===== src/rtl/rca_adder_pkg.sv =====
// Shared configuration for the ripple-carry adder slice.
package rca_adder_pkg;

    localparam int DEFAULT_N = 4;

endpackage


===== src/rtl/rca_adder_if.sv =====
// Operand/result bundle for rca_adder: the producer drives A/B/Cin, the adder returns SUM/Cout.
interface rca_adder_if #(
    parameter int N = rca_adder_pkg::DEFAULT_N
);

    logic [N-1:0] A;
    logic [N-1:0] B;
    logic         Cin;
    logic [N-1:0] SUM;
    logic         Cout;

    modport master (output A, output B, output Cin, input SUM, input Cout);
    modport slave  (input A, input B, input Cin, output SUM, output Cout);

endinterface


===== src/rtl/rca_adder_full_adder.sv =====
// One-bit full adder cell used as the ripple stage of rca_adder.
module rca_adder_full_adder (
    input  logic a,
    input  logic b,
    input  logic ci,
    output logic s,
    output logic co
);

    logic p;

    assign p  = a ^ b;
    assign s  = p ^ ci;
    assign co = (a & b) | (ci & p);

endmodule


===== src/rtl/rca_adder.sv =====
// N-bit ripple-carry adder with a single registered output stage ({Cout,SUM} = A + B + Cin).
module rca_adder
    import rca_adder_pkg::*;
#(
    parameter int N = DEFAULT_N
) (
    input  logic        clk,
    input  logic        rst_n,
    rca_adder_if.slave  bus
);

    logic [N:0]   c;
    logic [N-1:0] s;

    assign c[0] = bus.Cin;

    for (genvar i = 0; i < N; i++) begin : g_bit
        rca_adder_full_adder u_fa (
            .a  (bus.A[i]),
            .b  (bus.B[i]),
            .ci (c[i]),
            .s  (s[i]),
            .co (c[i+1])
        );
    end

    always_ff @(posedge clk or negedge rst_n) begin
        if (!rst_n) begin
            bus.SUM  <= '0;
            bus.Cout <= 1'b0;
        end else begin
            bus.SUM  <= s;
            bus.Cout <= c[N];
        end
    end

`ifndef synthesis
    // Sampled output at edge k holds the result registered at edge k-1.
    a_sum_matches : assert property (@(posedge clk)
        (rst_n && $past(rst_n)) |->
            ({bus.Cout, bus.SUM} == $past({1'b0, bus.A} + {1'b0, bus.B} + (N+1)'(bus.Cin))));

    a_reset_zero : assert property (@(posedge clk)
        !rst_n |-> ({bus.Cout, bus.SUM} == '0));
`endif

endmodule


===== src/flat_wrapper.sv =====
// flat-port wrapper written by rule: the top's interface ports become plain ports
module rca_adder_flat import rca_adder_pkg::*;
#(
    parameter int N = DEFAULT_N
)
  (clk, rst_n, bus_A, bus_B, bus_Cin, bus_SUM, bus_Cout);
  rca_adder_if #(.N(N)) bus_i ();
  input  logic clk;
  input  logic rst_n;
  input wire logic [$bits(bus_i.A)-1:0] bus_A;
  input wire logic [$bits(bus_i.B)-1:0] bus_B;
  input wire logic [$bits(bus_i.Cin)-1:0] bus_Cin;
  output wire logic [$bits(bus_i.SUM)-1:0] bus_SUM;
  output wire logic [$bits(bus_i.Cout)-1:0] bus_Cout;
  assign bus_i.A = bus_A;
  assign bus_i.B = bus_B;
  assign bus_i.Cin = bus_Cin;
  assign bus_SUM = bus_i.SUM;
  assign bus_Cout = bus_i.Cout;
  rca_adder #(.N(N)) u_core (.clk(clk), .rst_n(rst_n), .bus(bus_i));
endmodule

===== config.mk =====
export PLATFORM = ihp-sg13g2
export DESIGN_NAME = rca_adder_flat
export DESIGN_NICKNAME = d
export VERILOG_FILES = /design/src/rtl/rca_adder_pkg.sv /design/src/rtl/rca_adder_if.sv /design/src/rtl/rca_adder_full_adder.sv /design/src/rtl/rca_adder.sv /design/src/flat_wrapper.sv
export SDC_FILE = /design/constraint.sdc
export NUM_CORES = 1
export LEC_CHECK = 0
export BUFFER_PORTS_ARGS = -buffer_cell sg13g2_buf_2
export CAP_MARGIN = 20
export CORE_AREA = 18 18 81 84
export DETAILED_ROUTE_END_ITERATION = 8
export DIE_AREA = 0 0 99 102
export GPL_TIMING_DRIVEN = 1
export PLACE_DENSITY = 0.38
export RECOVER_POWER = 50
export SYNTH_ARGS = -nofsm -noshare
export SYNTH_HDL_FRONTEND = slang
export SYNTH_SLANG_ARGS = --single-unit

===== constraint.sdc =====
create_clock -name clk -period 1.15 [get_ports clk]
set_input_delay 0 -clock clk [delete_from_list [all_inputs] [get_ports clk]]
set_output_delay 0 -clock clk [all_outputs]
set_load 0.1 [all_outputs]

==> reports/summary.txt, run 1 <==
Vias per inst = 4.78
Register area share after synthesis = 49.8%
Avg WL per Cell = 21.4 microns
FMAX = 1690 MHz
Gpl congestion = 0.472
Metal3 routed WL = 459 microns
Setup_tns = 0 ns
Max-slew violations = 0
Util after Layout = 16.4%
Tcrit/Tclk final = 51.3%
Cts repair resizes = 0
Num ports = 16
Synth unique cells = 11
CTS clk-pin slew, worst paths = 0.04 ns
# rows = 17
Syn Area/Cell = 18.2 sq um
Worst setup SP type = input port
Max Cap Viol = 0
N_taps = 0
Global-route wire length before repair = 1590 microns
Critical path required time = 1.18 ns
CTS tree = done
Max-fanout violation count = 0
Cell Pwr Density = 822 nW/um^2
DIE AREA = 10100 sq um
Synth Warn # = 1
PortBufs = 15
Final wirelength = 986 microns
Number of global-route vias before repair = 250
Initial Util = 12.3%
WL Metal4 = 2 microns
Clock buffer depth = 2
Die height = 102 microns
CTS Hold Bufs = 0
Placed Area = 628 sq um
Final antenna-violating net count = 0
WS Path Type = input port to flop
Mapped Cells = 27
Top Metal Used = Metal4
Mapped cell area = 492 sq um
Hold WC Path Type = input port to flop
Share of layout cells above drive strength 1 = 37.0%
Leak = 208 nW
Most common cell after layout, fill and taps aside = buf_2
CTS root buffer = buf_2
CP Capture Type = flop
Antenna violations before repair = 0
Post-CTS Setup Inserts = 0
Die X = 99 microns
Worst-Margin Slew = 0.215 ns
Setup violators final = 0
RSZ-0062 raised after global routing = no
Most frequent cells in the layout = buf_2 (16), xnor2_1 (7), o21ai_1 (5), dfrbpq_1 (5), nand2_1 (3)
Fin crit period = 0.590 ns
Worst hold slack = 0.0340 ns
H-Tree Depth = 1
Area growth syn-to-layout = 33.6%
Design area = 657 sq um
Post-layout nets = 58
Residual DRC = 0
Grt ovf = 0
VDD IR max = 0.00161 V
Worst slew margin = 91.4%
Inserted Clock Buffers = 3
Core box area = 4010 sq um
Outcome = finished clean
Synth Register Bits = 5
Via Count = 220
Syn_nets = 38
Worst Path Arrival = 0.62 ns
Global-route usage over all layers = 1.62%
DR pass1 iterations = 2
Critical-path maximum fanout = 5
Detailed router's first-iteration violation count = 3
Pin count of the biggest net entering global routing = 6
Metal2 WL = 525 microns
Ant diodes = 0
Final Hold Fails = 0
Clock Sinks = 5
## cell type report
class | instances | area (sq um)
clock inverter | 1 | 5.44
multi-input combinational | 22 | 247
clock buffer | 3 | 27.2
fill | 311 | 3350
sequential | 5 | 245
timing repair buffer | 15 | 132
## stage by stage
stage | worst slack [ns] | std cells | power [mW]
after floorplan | 0.577 | 27 | 0.403
after global placement | 0.440 | 42 | 0.450
after detailed placement | 0.432 | 42 | 0.451
after CTS | 0.586 | 46 | 0.547
after global routing | 0.479 | 46 | 0.561
final | 0.560 | 46 | 0.540
## report_power, final
group / switching [mW] / internal [mW] / total [mW]
Combinational: 0.132 / 0.0419 / 0.174
Sequential: 0.00350 / 0.267 / 0.270
Clock: 0.0415 / 0.0536 / 0.0953
Total: 0.177 / 0.362 / 0.540
## cells in the mapped netlist, drive strengths merged
| cell | number | share of area, % |
|---|---|---|
| nand2 | 3 | 4.4 |
| a21o | 1 | 2.6 |
| a21oi | 2 | 4.8 |
| dfrbpq | 5 | 50 |
| or2 | 1 | 1.8 |
| xnor2 | 7 | 21 |
| nor2 | 1 | 1.5 |
| xor2 | 1 | 3.0 |
| o21ai | 5 | 9.2 |
| a22oi | 1 | 2.2 |
## critical path: stages
cell and delay, ns:
buf_1 0.10, o21ai_1 0.13, a21oi_2 0.11, o21ai_1 0.11, nand2_1 0.08, xnor2_1 0.09
## cells by family after synthesis
group / count (synthesis) / share of synthesized area [%]
flops: 5 / 49.8
simple gates: 5 / 7.75
xor+xnor: 8 / 23.6
compound gates: 9 / 18.8
## path summary, 6_finish.rpt
kind	startpoint	slack (ns)	to	cells past startpoint
max	bus_B[0]	0.56	u_core.bus.SUM[3]	6
min	bus_A[0]	0.03	u_core.bus.SUM[0]	2
max in group asynchronous	rst_n	1.01	u_core.bus.SUM[0]	1
min in group asynchronous	rst_n	0.12	u_core.bus.SUM[3]	1
## sequential cells by signal, indices dropped and copies added, names as in the netlist
| signal | flops |
|---|---|
| u_core.bus.Cout | 1 |
| u_core.bus.SUM | 4 |
## routing by layer
metal	GRT usage, %	vias to the layer above
Metal1	-	133
Metal2	4.04	85
Metal3	2.56	2
Metal4	0	0
Metal5	0	-
Power figures use the tool's default switching activity.
==> inputs of run 2 (changes only) <==
==> constraint.sdc (replaced) <==
create_clock -name clk -period 0.8 [get_ports clk]
set_input_delay 0 -clock clk [delete_from_list [all_inputs] [get_ports clk]]
set_output_delay 0 -clock clk [all_outputs]
set_load 0.1 [all_outputs]
==> run 2 against run 1 <==
Non-clock buffer count did not move. Global-route usage barely moved. Sequential share of layout area did not move. Sequential cell count did not move. Setup slack got worse by 0.37 ns. Combinational power rose by 44%. Critical endpoint unchanged. Die area did not move. Count of clock-buffer cells in the layout did not move.
==> reports/summary.txt, run 2 (synthesized netlist as in run 1, its figures left out) <==
Outcome = finished clean
Worst Path Arrival = 0.63 ns (about the same)
Slowest cell on crit path = o21ai_1
Setup violators final = 0 (unchanged)
RSZ-0062 raised after global routing = no
Die X = 99 microns (unchanged)
# rows = 17 (unchanged)
Sw frac = 32.8% (-0.059 points)
Psw = 0.254 mW (+43%)
Final Hold Fails = 0 (unchanged)
Detailed router's first-iteration violation count = 6 (+3)
Critical-path maximum fanout = 5 (unchanged)
Leak = 211 nW (+1.3%)
Share of layout cells above drive strength 1 = 37.0% (unchanged)
Critical path required time = 0.82 ns (-0.36 ns)
Delay-heaviest family, CP = compound AO/OA/AOI/OAI gates
Number of global-route vias before repair = 253 (+1.2%)
Top flop regs = u_core.bus.SUM: 4 flops, u_core.bus.Cout: 1 flops
DR pass1 iterations = 3 (+1)
Clock Sinks = 5 (unchanged)
Global-route usage over all layers = 1.57% (-0.042 points)
CTS clk-pin slew, worst paths = 0.03 ns (about the same)
CTS root buffer = buf_2
Max-fanout violation count = 0 (unchanged)
Die height = 102 microns (unchanged)
Num ports = 16 (unchanged)
H-Tree Depth = 1 (unchanged)
Grt ovf = 0 (unchanged)
Power Internal = 0.521 mW (+44%)
FMAX = 1640 MHz
WS Path Type = input port to flop
Global-route wire length before repair = 1530 microns (-4.1%)
Avg WL per Cell = 21.8 microns (+1.5%)
Part of the power in combinational logic = 32.3% (about the same)
Core box area = 4010 sq um (unchanged)
Util after Layout = 16.4% (unchanged)
Hold WC Path Type = input port to flop
Ant diodes = 0 (unchanged)
Max-slew violations = 0 (unchanged)
N_taps = 0 (unchanged)
Cts repair resizes = 0 (unchanged)
Worst hold slack = 0.0371 ns (+0.00317 ns)
Gpl congestion = 0.473 (+0.17%)
Metal3 routed WL = 464 microns (+1.1%)
Pin count of the biggest net entering global routing = 6 (unchanged)
Vias per inst = 4.63 (-3.2%)
Final antenna-violating net count = 0 (unchanged)
Slowest stage delay, CP = 0.14 ns (about the same)
CTS tree = done
PortBufs = 15 (unchanged)
Tcrit/Tclk final = 76.2%
Most common cell after layout, fill and taps aside = buf_2
Initial Util = 12.3% (unchanged)
Cell Pwr Density = 1180 nW/um^2 (+44%)
VDD IR max = 0.00716 V (+350%)
Sequential share of power = 50.1% (about the same)
CP Capture Type = flop
Setup_tns = 0 ns (unchanged)
Metal2 WL = 536 microns (+2.1%)
Residual DRC = 0 (unchanged)
Post-layout nets = 58 (unchanged)
Largest reg by FF count = u_core.bus.SUM
WL Metal4 = 0 microns (-100%)
Final wirelength = 1000 microns (+1.5%)
Max FFs per register = 4 (unchanged)
Cell mode on critical path = o21ai_1
Area growth syn-to-layout = 33.6% (unchanged)
Fin crit period = 0.609 ns
CTS Hold Bufs = 0 (unchanged)
Worst-Margin Slew = 0.216 ns (+0.000651 ns)
Worst setup SP type = input port
Most frequent cells in the layout = buf_2 (16), xnor2_1 (7), o21ai_1 (5), dfrbpq_1 (5), nand2_1 (3)
DIE AREA = 10100 sq um (unchanged)
Inserted Clock Buffers = 3 (unchanged)
Hpwl dp = 876 microns
Crit path buf inv count = 1 (unchanged)
Clock share of power = 17.5% (-0.2 points)
CP cell instances = buf_1 -> o21ai_1 -> a21oi_2 -> o21ai_1 -> nand2_1 -> xnor2_1
Antenna violations before repair = 0 (unchanged)
Clock buffer depth = 2 (unchanged)
Post-CTS Setup Inserts = 0 (unchanged)
Worst slew margin = 91.4% (about the same)
Via Count = 213 (-3.2%)
Max Cap Viol = 0 (unchanged)
run 2: worst paths after layout:
path                           from           endpoint  slack, ns  cells after the start
setup / recovery           bus_B[0]  u_core.bus.SUM[3]       0.19                      6
hold / removal             bus_A[0]  u_core.bus.SUM[0]       0.04                      2
max in group asynchronous     rst_n  u_core.bus.SUM[0]       0.66                      1
min in group asynchronous     rst_n  u_core.bus.SUM[3]       0.12                      1
run 2: layout make-up:
class                      count  area [sq um]
clock buffer                   3          27.2
clock inverter                 1          5.44
fill                         304          3350
multi-input combinational     22           247
sequential                     5           245
timing repair buffer          15           132
run 2: power groups by stage:
stage / Clock, mW / Sequential (mW) / Combinational, mW
2_1_floorplan: 0 / 0.537 / 0.0429
3_3_place_gp: 0 / 0.393 / 0.254
3_5_place_dp: 0 / 0.392 / 0.256
4_1_cts: 0.141 / 0.389 / 0.256
5_1_grt: 0.149 / 0.391 / 0.267
6_report: 0.136 / 0.389 / 0.250
run 2: layer usage:
metal	up-vias	GRT usage (%)	part of all wire, %
Metal1	133	-	-
Metal2	80	3.81	54
Metal3	0	2.60	46
Metal4	0	0	0
Metal5	-	0	0
run 2: metrics by stage:
step	cells	setup WS (ns)	power, mW	area [sq um]
2_1_floorplan	27	0.227	0.580	492
3_3_place_gp	42	0.0697	0.647	628
3_5_place_dp	42	0.0555	0.647	628
4_1_cts	46	0.211	0.786	660
5_1_grt	46	0.137	0.807	657
6_report	46	0.191	0.775	657
